<file path="src/rtl/lstm_seq_ctrl.sv">
// lstm_seq_ctrl: steps the LSTM datapath through a job of num_steps timesteps.
// Each timestep runs three handshaked phases: LOAD, GATE and UPD. A per-phase
// watchdog and a level abort can end a job early. At job end, irq pulses for
// one cycle.
// Optional macro LSTM_SEQ_PERF_CNT_EN adds a 16-bit busy-cycle counter. The
// counter is shown on status_word[31:16].
module lstm_seq_ctrl #(
  parameter int DATA_WIDTH     = 32,
  parameter int STEP_WIDTH     = 8,
  parameter int TIMEOUT_CYCLES = 1024
) (
  input  logic                  PCLK,
  input  logic                  PRESET,
  input  logic [DATA_WIDTH-1:0] ctrl_word,
  output logic [DATA_WIDTH-1:0] status_word,
  output logic                  load_req,
  input  logic                  load_ack,
  output logic                  gate_start,
  input  logic                  gate_done,
  output logic                  upd_start,
  input  logic                  upd_done,
  output logic [STEP_WIDTH-1:0] step_idx,
  output logic                  irq
);

  localparam logic [2:0] S_IDLE       = 3'd0;
  localparam logic [2:0] S_LOAD       = 3'd1;
  localparam logic [2:0] S_GATE_ISSUE = 3'd2;
  localparam logic [2:0] S_GATE_WAIT  = 3'd3;
  localparam logic [2:0] S_UPD_ISSUE  = 3'd4;
  localparam logic [2:0] S_UPD_WAIT   = 3'd5;
  localparam logic [2:0] S_FINISH     = 3'd6;

  // The watchdog only has to reach TIMEOUT_CYCLES-1. A limit of 0 disables it.
  localparam int              WD_W     = (TIMEOUT_CYCLES > 1) ? $clog2(TIMEOUT_CYCLES) : 1;
  localparam logic [WD_W-1:0] WD_LIMIT = WD_W'(TIMEOUT_CYCLES - 1);

  logic [2:0]            state_reg, state_next;
  logic                  start_prev_reg;
  logic [STEP_WIDTH-1:0] num_steps_reg, num_steps_next;
  logic [STEP_WIDTH-1:0] step_idx_reg, step_idx_next;
  logic [WD_W-1:0]       wd_reg, wd_next;
  logic                  done_reg, done_next;
  logic                  err_reg, err_next;
  logic                  aborted_reg, aborted_next;
  logic                  irq_int;

  logic                  start_edge, abort_req, accept_start;
  logic                  waiting, awaited_ack, wd_expire, last_step;
  logic [STEP_WIDTH-1:0] num_in;
  logic [7:0]            step8;
  logic [15:0]           perf_field;
  logic                  unused_ctrl;

  assign start_edge   = ctrl_word[0] & ~start_prev_reg;
  assign abort_req    = ctrl_word[1];
  assign accept_start = (state_reg == S_IDLE) & start_edge & ~abort_req;
  assign num_in       = STEP_WIDTH'(ctrl_word[15:8]);
  assign last_step    = (step_idx_reg == num_steps_reg - STEP_WIDTH'(1));
  assign unused_ctrl  = ^{ctrl_word[DATA_WIDTH-1:16], ctrl_word[7:2]};

  // Select the handshake that the current wait state is waiting for.
  always_comb begin
    waiting     = 1'b0;
    awaited_ack = 1'b0;
    case (state_reg)
      S_LOAD:      begin waiting = 1'b1; awaited_ack = load_ack;  end
      S_GATE_WAIT: begin waiting = 1'b1; awaited_ack = gate_done; end
      S_UPD_WAIT:  begin waiting = 1'b1; awaited_ack = upd_done;  end
      default:     begin waiting = 1'b0; awaited_ack = 1'b0;      end
    endcase
  end

  assign wd_expire = (TIMEOUT_CYCLES != 0) && waiting && !awaited_ack && (wd_reg == WD_LIMIT);

  // Next-state logic. Abort has priority over timeout, and timeout has priority over normal progress.
  always_comb begin
    state_next     = state_reg;
    num_steps_next = num_steps_reg;
    step_idx_next  = step_idx_reg;
    wd_next        = wd_reg;
    done_next      = done_reg;
    err_next       = err_reg;
    aborted_next   = aborted_reg;
    irq_int        = 1'b0;
    if (state_reg != S_IDLE && abort_req) begin
      state_next   = S_IDLE;
      aborted_next = 1'b1;
      irq_int      = 1'b1;
    end else if (wd_expire) begin
      state_next = S_IDLE;
      err_next   = 1'b1;
      irq_int    = 1'b1;
    end else begin
      case (state_reg)
        S_IDLE: begin
          if (accept_start) begin
            num_steps_next = num_in;
            step_idx_next  = '0;
            done_next      = 1'b0;
            err_next       = 1'b0;
            aborted_next   = 1'b0;
            wd_next        = '0;
            state_next     = (num_in == '0) ? S_FINISH : S_LOAD;
          end
        end
        S_LOAD: begin
          if (load_ack) state_next = S_GATE_ISSUE;
          else          wd_next    = wd_reg + WD_W'(1);
        end
        S_GATE_ISSUE: begin
          state_next = S_GATE_WAIT;
          wd_next    = '0;
        end
        S_GATE_WAIT: begin
          if (gate_done) state_next = S_UPD_ISSUE;
          else           wd_next    = wd_reg + WD_W'(1);
        end
        S_UPD_ISSUE: begin
          state_next = S_UPD_WAIT;
          wd_next    = '0;
        end
        S_UPD_WAIT: begin
          if (upd_done) begin
            if (last_step) begin
              state_next = S_FINISH;
            end else begin
              step_idx_next = step_idx_reg + STEP_WIDTH'(1);
              wd_next       = '0;
              state_next    = S_LOAD;
            end
          end else begin
            wd_next = wd_reg + WD_W'(1);
          end
        end
        S_FINISH: begin
          done_next  = 1'b1;
          irq_int    = 1'b1;
          state_next = S_IDLE;
        end
        default: state_next = S_IDLE;
      endcase
    end
  end

  // Sequencer registers. start_prev resets high, so a start bit held through reset is not taken as an edge.
  always_ff @(posedge PCLK or posedge PRESET) begin
    if (PRESET) begin
      state_reg      <= S_IDLE;
      start_prev_reg <= 1'b1;
      num_steps_reg  <= '0;
      step_idx_reg   <= '0;
      wd_reg         <= '0;
      done_reg       <= 1'b0;
      err_reg        <= 1'b0;
      aborted_reg    <= 1'b0;
    end else begin
      state_reg      <= state_next;
      start_prev_reg <= ctrl_word[0];
      num_steps_reg  <= num_steps_next;
      step_idx_reg   <= step_idx_next;
      wd_reg         <= wd_next;
      done_reg       <= done_next;
      err_reg        <= err_next;
      aborted_reg    <= aborted_next;
    end
  end

`ifdef LSTM_SEQ_PERF_CNT_EN
  logic [15:0] perf_reg;

  // Count busy cycles of the current job. The count saturates, and it holds while idle.
  always_ff @(posedge PCLK or posedge PRESET) begin
    if (PRESET)                                          perf_reg <= '0;
    else if (accept_start)                               perf_reg <= '0;
    else if (state_reg != S_IDLE && perf_reg != 16'hFFFF) perf_reg <= perf_reg + 16'd1;
  end

  assign perf_field = perf_reg;
`else
  assign perf_field = 16'h0000;
`endif

  assign load_req   = (state_reg == S_LOAD);
  assign gate_start = (state_reg == S_GATE_ISSUE);
  assign upd_start  = (state_reg == S_UPD_ISSUE);
  assign step_idx   = step_idx_reg;
  assign irq        = irq_int;
  assign step8      = 8'(step_idx_reg);

  // Pack the read-only status register. Unused bits are zero.
  always_comb begin
    status_word        = '0;
    status_word[0]     = (state_reg != S_IDLE);
    status_word[1]     = done_reg;
    status_word[2]     = err_reg;
    status_word[3]     = aborted_reg;
    status_word[15:8]  = step8;
    status_word[31:16] = perf_field;
  end

endmodule
</file>
<file path="config.mk">
export PLATFORM = ihp-sg13g2
export DESIGN_NAME = lstm_seq_ctrl
export DESIGN_NICKNAME = d
export VERILOG_FILES = /design/src/rtl/lstm_seq_ctrl.sv
export SDC_FILE = /design/constraint.sdc
export NUM_CORES = 1
export LEC_CHECK = 0
export BUFFER_PORTS_ARGS = -buffer_cell sg13g2_buf_2
export CAP_MARGIN = 10
export CORE_MARGIN = 25
export CORE_UTILIZATION = 30
export DETAILED_ROUTE_END_ITERATION = 12
export PLACE_DENSITY = 0.49
export SLEW_MARGIN = 5
export SYNTH_ARGS = -nofsm -noshare
export SYNTH_HDL_FRONTEND = slang
export SYNTH_SLANG_ARGS = --single-unit
</file>
<file path="constraint.sdc">
create_clock -name PCLK -period 4.01 [get_ports PCLK]
set_input_delay 0.401 -clock PCLK [delete_from_list [all_inputs] [get_ports PCLK]]
set_output_delay 0.401 -clock PCLK [all_outputs]
set_load 0.05 [all_outputs]
</file>
==> run metrics, run 1 <==
LEAKAGE 0.545 uW; routed wl Metal3 3960 um; RSZ-0062 raised after global routing false; clk slew on worst S/H paths 40 ps; Ports 81; 1st-iter DRT viols 128; Slew headroom 78.4%; critical path peak fanout 7; worst reg2reg path startpoint num_steps_reg[2]; Total Neg Setup Slack 0 ps; synth warn 1; skew final 6.96 ps; library cells used by synthesis 28; Worst Path Arrival 1430 ps; Crit. End Element output port; top cell type by total area after synthesis dfrbpq_1; worst-margin pin slew 542 ps; CTS buffer count 9; CTS tree built; wire length on Metal2 5010 um; commonest non-fill, non-tap cells in the layout buf_2, dfrbpq_1, nand2_1; final setup fails 0; DRC 0; critical path class flop to output port; Final #Nets 374; DP Wirelength 7300 um; VDD IR max 2.92 mV; Total Routed Length 9200 um; ANT nets after route 0; initial antenna violation count 0; max-capacitance violation count 0; switching share of power 27.6%; final hold vios 0; CP Data Required Time 3610 ps; RD Place Congestion 0.507; register area share after synthesis 40.3%; post-synth top area share 40.3%; Logic pwr share 22.9%; # rows 30; HP Class input pin to flop; final slew viol count 0; R2R Setup Slk 2190 ps; Crit. Startpoint wd_reg[0]; Pint 688 uW; routed length per placed instance 26.9 um; period utilisation layout 45.7%; Syn Std Cell Area 4010 sq um; Skew-Pair Late Insertion Delay 230 ps; setup bufs post-CTS 0; CP Launch Type flop; Initial Util 30.8%; vias in the first global route 2,072; first-pass GRT wire length 14,200 um; vias after detailed routing 2,011; TritonRoute pass-1 iters 4; top cells by area, synth dfrbpq_1, buf_1, mux2_1; Power Dens Cells 212 nW/um^2; max-fanout violation count 0; Via-to-Cell Ratio 5.88; share of cells above drive strength 1 14.3%; Post-Place Setup Slack 2180 ps; Die Wd 166 um; Peak Freq 545 MHz; TritonCTS Sinks 33; #FFs+latches synth 33; final worst setup slack 2180 ps; die footprint 27,400 sq um; Psw 262 uW; core box area 13,000 sq um; Fillers 886; Worst Hold Depth 2; R2R Path End wd_reg[7]; die span in y 166 um; largest net degree at the start of global routing 9; Final min period 1830 ps; Avg Inst Size Synth 13.8 sq um; IO Port Bufs 38; total gr overflow 0; clock buffer depth 2; R2R cell count 8; highest metal used Metal4; CTS H-tree depth 3; Clk pwr share 18.6%; post-synthesis instance total 291; tap cells 0; DR WL Metal4 236 um; CTS root buffer buf_4; Seq pwr share 58.5%; max reg flops 10; Hold EP start_prev_reg; post-cts resize count 0; status completed; hold buffer count at cts 0; area grow syn2layout 12.0%; critical hold path startpoint ctrl_word[0]; gr usage total 4.62%; most common cell after layout, fill and taps aside buf_2; diode count 0
-- through the flow --
step | instance area [sq um] | hold slack, ps | utilization (%) | power, uW | std cells
floorplan | 4150 | 260 | - | 727 | 310
CTS | 4490 | 278 | 34.5 | 957 | 342
global placement | 4320 | 280 | 33.2 | 777 | 326
detailed placement | 4320 | 287 | 33.2 | 780 | 326
finish | 4490 | 293 | 34.5 | 951 | 342
global route | 4490 | 270 | 34.5 | 1000 | 342
-- logic make-up after synthesis --
kind of cell / count (synthesis) / share of synthesized area (%)
compound gates: 51 / 13.0
xor+xnor: 5 / 1.81
flops: 33 / 40.3
other cells: 1 / 0.181
simple gates: 131 / 29.4
mux: 12 / 5.43
buf+inv: 58 / 9.95
-- power groups by stage --
stage,sequential [uW],clock [uW],combinational (uW)
finish,556,177,218
global route,563,199,242
CTS,557,182,219
detailed placement,562,0,218
global placement,561,0,216
floorplan,549,0,178
-- area by class of cell --
class | count | area, sq um | share of cell area (%)
multi-input combinational | 199 | 1990 | 44.3
sequential | 33 | 1620 | 36.0
timing repair buffer | 56 | 475 | 10.6
tie | 20 | 145 | 3.23
clock buffer | 9 | 131 | 2.91
inverter | 18 | 98.0 | 2.18
clock inverter | 7 | 38.1 | 0.848
-- critical path, stage by stage, from the launching register on --
cell	delay, ps
dfrbpq_1	240
nand3_1	180
nor4_1	250
and3_1	220
nand2_1	100
o21ai_1	60
buf_2	170
-- worst max path at each step --
stage             endpoint  slack (ps)  cells past startpoint
5_1_grt          wd_reg[8]        1970                      7
3_3_place_gp     wd_reg[2]        2200                      8
3_5_place_dp     wd_reg[7]        2180                      8
4_1_cts                irq        2130                      6
2_1_floorplan  step_idx[0]        2530                      8
6_report               irq        2180                      6
-- layer usage --
| metal | up-vias | track usage (%) |
|---|---|---|
| Metal4 | 0 | 0 |
| Metal5 | - | 0 |
| Metal2 | 895 | 11.6 |
| Metal3 | 41 | 7.35 |
| Metal1 | 1075 | - |
-- synthesized netlist by cell type, drive strengths merged --
cell / count
nand2: 28
a22oi: 8
a221oi: 3
nand3: 15
nor3: 9
nor2b: 13
xnor2: 5
nand4: 10
a21o: 6
inv: 18
tielo: 1
nor4: 7
or2: 3
a21oi: 18
o21ai: 16
nand2b: 9
nand3b: 3
and2: 9
buf: 40
mux2: 12
dfrbpq: 33
nor2: 20
and3: 2
or4: 3
(Power assumes the default switching activity.)
==> inputs of run 2 (changes only) <==
clock period = 1.8 ns   (was 4.01 ns; I/O delays follow)
==> run metrics, run 2 (same netlist as run 1, synthesis figures left out) <==
1st-iter DRT viols 113 (-12%); wire length on Metal2 5040 um (+0.66%); Final min period 1610 ps; diode count 0 (unchanged); first-pass GRT wire length 13,600 um (-4.1%); hold slack 62.0 ps (-232 ps); Initial Util 30.8% (unchanged); HP Class input pin to flop; FF+latch area 1620 sq um (unchanged); DRC 0 (unchanged); DR WL Metal4 57 um (-76%); Worst Path Arrival 1430 ps (about the same); CTS tree built; die footprint 27,400 sq um (unchanged); clock buffer depth 2 (unchanged); post-cts resize count 0 (unchanged); gr usage total 4.44% (-0.18 points); setup bufs post-CTS 0 (unchanged); CP Launch Type flop; # rows 30 (unchanged); area of the multi-input gates 1990 sq um (unchanged); initial antenna violation count 0 (unchanged); RSZ-0062 raised after global routing false; core box area 13,000 sq um (unchanged); CP Data Required Time 1620 ps (-1990 ps); Clk pwr share 18.5% (about the same); clk slew on worst S/H paths 40 ps (about the same); status completed; RD Place Congestion 0.516 (+1.6%); routed length per placed instance 25.9 um (-3.9%); TritonRoute pass-1 iters 4 (unchanged); Via-to-Cell Ratio 5.70 (-3.1%); largest net degree at the start of global routing 9 (unchanged); share of cells above drive strength 1 14.6% (+0.24 points); CTS H-tree depth 3 (unchanged); max-fanout violation count 0 (unchanged); Total Routed Length 9050 um (-1.6%); most common cell after layout, fill and taps aside buf_2; die span in y 166 um (unchanged); commonest non-fill, non-tap cells in the layout buf_2, dfrbpq_1, nand2_1; Crit. End Element output port; period utilisation layout 89.2%; critical path class flop to output port; Ports 81 (unchanged); tap cells 0 (unchanged); final setup fails 0 (unchanged); CTS buffer count 9 (unchanged); vias after detailed routing 1,995 (-0.80%); R2R Setup Slk 220 ps (-1970 ps); max reg flops 10 (unchanged); DP Wirelength 7170 um (-1.8%); ANT nets after route 0 (unchanged); Die Wd 166 um (unchanged); Psw 583 uW (+120%); Logic pwr share 23.0% (about the same); critical path peak fanout 7 (unchanged); worst-margin pin slew 490 ps (-52.2 ps); max-capacitance violation count 0 (unchanged); Final #Nets 382 (+2.1%); routed wl Metal3 3960 um (about the same); Slew headroom 80.5% (+2.1 points); CTS root buffer buf_4; Peak Freq 623 MHz; skew final 8.75 ps (+1.79 ps); Total Neg Setup Slack 0 ps (unchanged); final hold vios 0 (unchanged); VDD IR max 4.44 mV (+52%); total gr overflow 0 (unchanged); final slew viol count 0 (unchanged); Fillers 891 (+0.56%); IO Port Bufs 38 (unchanged); Seq pwr share 58.4% (about the same); Tot Pwr 2120 uW (+120%); Skew-Pair Late Insertion Delay 230 ps (about the same); TritonCTS Sinks 33 (unchanged); LEAKAGE 0.536 uW (-1.6%); Pint 1540 uW (+120%); vias in the first global route 2,054 (-0.87%); Power Dens Cells 464 nW/um^2 (+120%); hold buffer count at cts 0 (unchanged); area grow syn2layout 14.0%; switching share of power 27.5% (-0.12 points)
-- run 2: cell types whose count changed in the layout (fill, tap and decap cells not counted), sizes merged --
cell  before  now
buf       65   73
-- run 2: power groups by stage --
stage	logic (uW)	clock network [uW]	registers [uW]
after floorplan	396	0	1220
after global placement	487	0	1250
after detailed placement	490	0	1250
after CTS	492	403	1240
after global routing	543	436	1260
final	489	393	1240
-- run 2: critical path: stages, from the launching register on --
cell and delay, ps:
dfrbpq_1 240, nand3_1 180, nor4_1 240, and3_1 210
nand2_1 100, o21ai_1 60, buf_2 170
-- run 2: cell type report --
| type | instances | area share (%) |
|---|---|---|
| clock inverter | 7 | 0.833 |
| multi-input combinational | 199 | 43.5 |
| tie | 20 | 3.17 |
| sequential | 33 | 35.3 |
| clock buffer | 9 | 2.86 |
| timing repair buffer | 64 | 12.2 |
| inverter | 18 | 2.14 |
-- run 2: final timing paths --
path,from,end,cells past startpoint
setup / recovery,wd_reg[0],irq,6
hold / removal,ctrl_word[0],start_prev_reg,2
setup reg to reg,num_steps_reg[0],wd_reg[9],8
hold reg to reg,err_reg,err_reg,2
max in group asynchronous,PRESET,step_idx[3],3
min in group asynchronous,PRESET,wd_reg[4],2
-- run 2: metrics by stage --
step           utilization [%]  std cells  area [sq um]  setup slack (ps)
4_1_cts                   35.2        350          4570               148
6_report                  35.2        350          4570               194
3_3_place_gp              33.9        334          4410               201
2_1_floorplan                -        310          4150               320
3_5_place_dp              33.9        334          4410               204
5_1_grt                   35.2        350          4570              14.7
-- run 2: layer usage --
metal   vias up  part of all wire (%)  track usage (%)
Metal5        -                     0                0
Metal4        0                  0.63                0
Metal3       17                    44             7.15
Metal2      886                    56             11.0
Metal1     1092                     -                -
==> inputs of run 3 (changes only) <==
clock period = 1.6 ns   (was 1.8 ns; I/O delays follow)
==> run metrics, run 3 (same netlist as run 1, synthesis figures left out) <==
global-route track usage on Metal4 0% (unchanged); Die Wd 166 um (unchanged); Crit. End Element output port; Final #Nets 386 (+1.0%); TritonCTS Sinks 33 (unchanged); ANT nets after route 0 (unchanged); CTS tree built; GR Layer Usage Metal3 7.39% (+0.24 points); final setup fails 0 (unchanged); final slew viol count 0 (unchanged); max-capacitance violation count 0 (unchanged); gr busiest metal Metal2; Initial Util 30.8% (unchanged); CP Data Required Time 1440 ps (-180 ps); Post-Route Utilization 35.5% (+0.32 points); # rows 30 (unchanged); critical path class flop to output port; Final min period 1460 ps; Slew headroom 89.8% (+9.4 points); final hold vios 0 (unchanged); skew final 4.85 ps (-3.90 ps); wire length on Metal2 5040 um (-0.14%); routed length per placed instance 25.7 um (-0.54%); vias after detailed routing 2,022 (+1.4%); CTS H-tree depth 3 (unchanged); Total Neg Setup Slack 0 ps (unchanged); RSZ-0062 raised after global routing true; die footprint 27,400 sq um (unchanged); die span in y 166 um (unchanged); Skew-Pair Late Insertion Delay 230 ps (about the same); IO Port Bufs 38 (unchanged); Peak Freq 687 MHz; DP Wirelength 7270 um (+1.5%); LEAKAGE 0.540 uW (+0.67%); DRC 0 (unchanged); status completed; Power Dens Cells 518 nW/um^2 (+12%); gr usage total 4.56% (+0.12 points); Metal2 Use GR 11.3% (+0.24 points); DR WL Metal4 122 um (+110%); CTS root buffer buf_4; most common cell after layout, fill and taps aside buf_2; max-fanout violation count 0 (unchanged); Worst Path Arrival 1300 ps (-130 ps); share of cells above drive strength 1 16.4% (+1.8 points); core box area 13,000 sq um (unchanged); first-pass GRT wire length 14,100 um (+3.6%); clk slew on worst S/H paths 40 ps (about the same); 1st-iter DRT viols 100 (-12%); hold buffer count at cts 0 (unchanged); tap cells 0 (unchanged); worst-margin pin slew 255 ps (-235 ps); routed wl Metal3 3950 um (-0.13%); RD Place Congestion 0.512 (-0.66%); placed inst area 4410 sq um (unchanged); TritonRoute pass-1 iters 4 (unchanged); total gr overflow 0 (unchanged); initial antenna violation count 0 (unchanged); CP Launch Type flop; largest net degree at the start of global routing 9 (unchanged); HP Class input pin to flop; Via-to-Cell Ratio 5.71 (+0.21%); critical path peak fanout 7 (unchanged); period utilisation layout 91.0%; Fillers 872 (-2.1%); CTS buffer count 9 (unchanged); commonest non-fill, non-tap cells in the layout buf_2, dfrbpq_1, nand2_1; VDD IR max 5.15 mV (+16%); Total Routed Length 9110 um (+0.60%); vias in the first global route 2,107 (+2.6%); Ports 81 (unchanged); clock buffer depth 2 (unchanged); max reg flops 10 (unchanged); diode count 0 (unchanged); design area 4620 sq um (+0.91%); area grow syn2layout 15.1%
## run 3: changes by cell type in the layout (fill, tap and decap cells not counted)
cell	previous run	this run
a21oi_1	17	16
a21oi_2	1	2
and2_1	9	8
and2_2	0	1
buf_1	24	26
buf_2	38	41
buf_8	1	0
dfrbpq_1	33	32
dfrbpq_2	0	1
nand2_1	28	27
nand2_2	0	1
nor4_1	6	5
nor4_2	1	2
## run 3: worst max-delay path, stage by stage (launching register included)
cell	delay [ps]
dfrbpq_1	240
nand3_1	130
nor4_2	170
and3_1	200
nand2_1	110
o21ai_1	60
buf_2	160
## run 3: report_power, final
group	internal [uW]	switching [uW]	total, uW
sequential	1300	98.2	1390
combinational	219	341	559
clock	219	220	440
total	1730	659	2390
## run 3: per-stage QoR
step	setup WS, ps	hold slack, ps	power (uW)	instances
4_1_cts	70.9	31.0	2400	353
3_5_place_dp	95.8	280	1960	337
6_report	145	39.3	2390	354
3_3_place_gp	81.0	279	1960	337
5_1_grt	-4.83	18.0	2540	354
2_1_floorplan	120	211	1820	310
## run 3: worst paths after layout
check | depth (start not counted) | endpoint | start | slack, ps
worst max register to register | 8 | step_idx[0] | num_steps_reg[0] | 150
max in group asynchronous | 3 | step_idx[1] | PRESET | 1020
min in group asynchronous | 2 | wd_reg[4] | PRESET | 260
worst min-delay path | 2 | start_prev_reg | ctrl_word[0] | 40
worst min register to register | 2 | err_reg | err_reg | 290
worst max-delay path | 6 | irq | wd_reg[0] | 140
## run 3: what timing repair did
action / in CTS / in global routing
setup buffers: 0 / 1
setup endpoints to repair: 0 / 14
resized for setup: 0 / 7
## run 3: final cells by class
cell class | count | area, sq um | share of cell area (%)
clock buffer | 9 | 131 | 2.83
clock inverter | 7 | 38.1 | 0.825
inverter | 18 | 98.0 | 2.12
multi-input combinational | 199 | 2010 | 43.6
sequential | 33 | 1620 | 35.1
tie | 20 | 145 | 3.14
timing repair buffer | 68 | 575 | 12.5
## run 3: routing by layer
layer	vias up	share of wire [%]
Metal2	886	55
Metal1	1105	-
Metal3	31	43
Metal5	-	0
Metal4	0	1.3
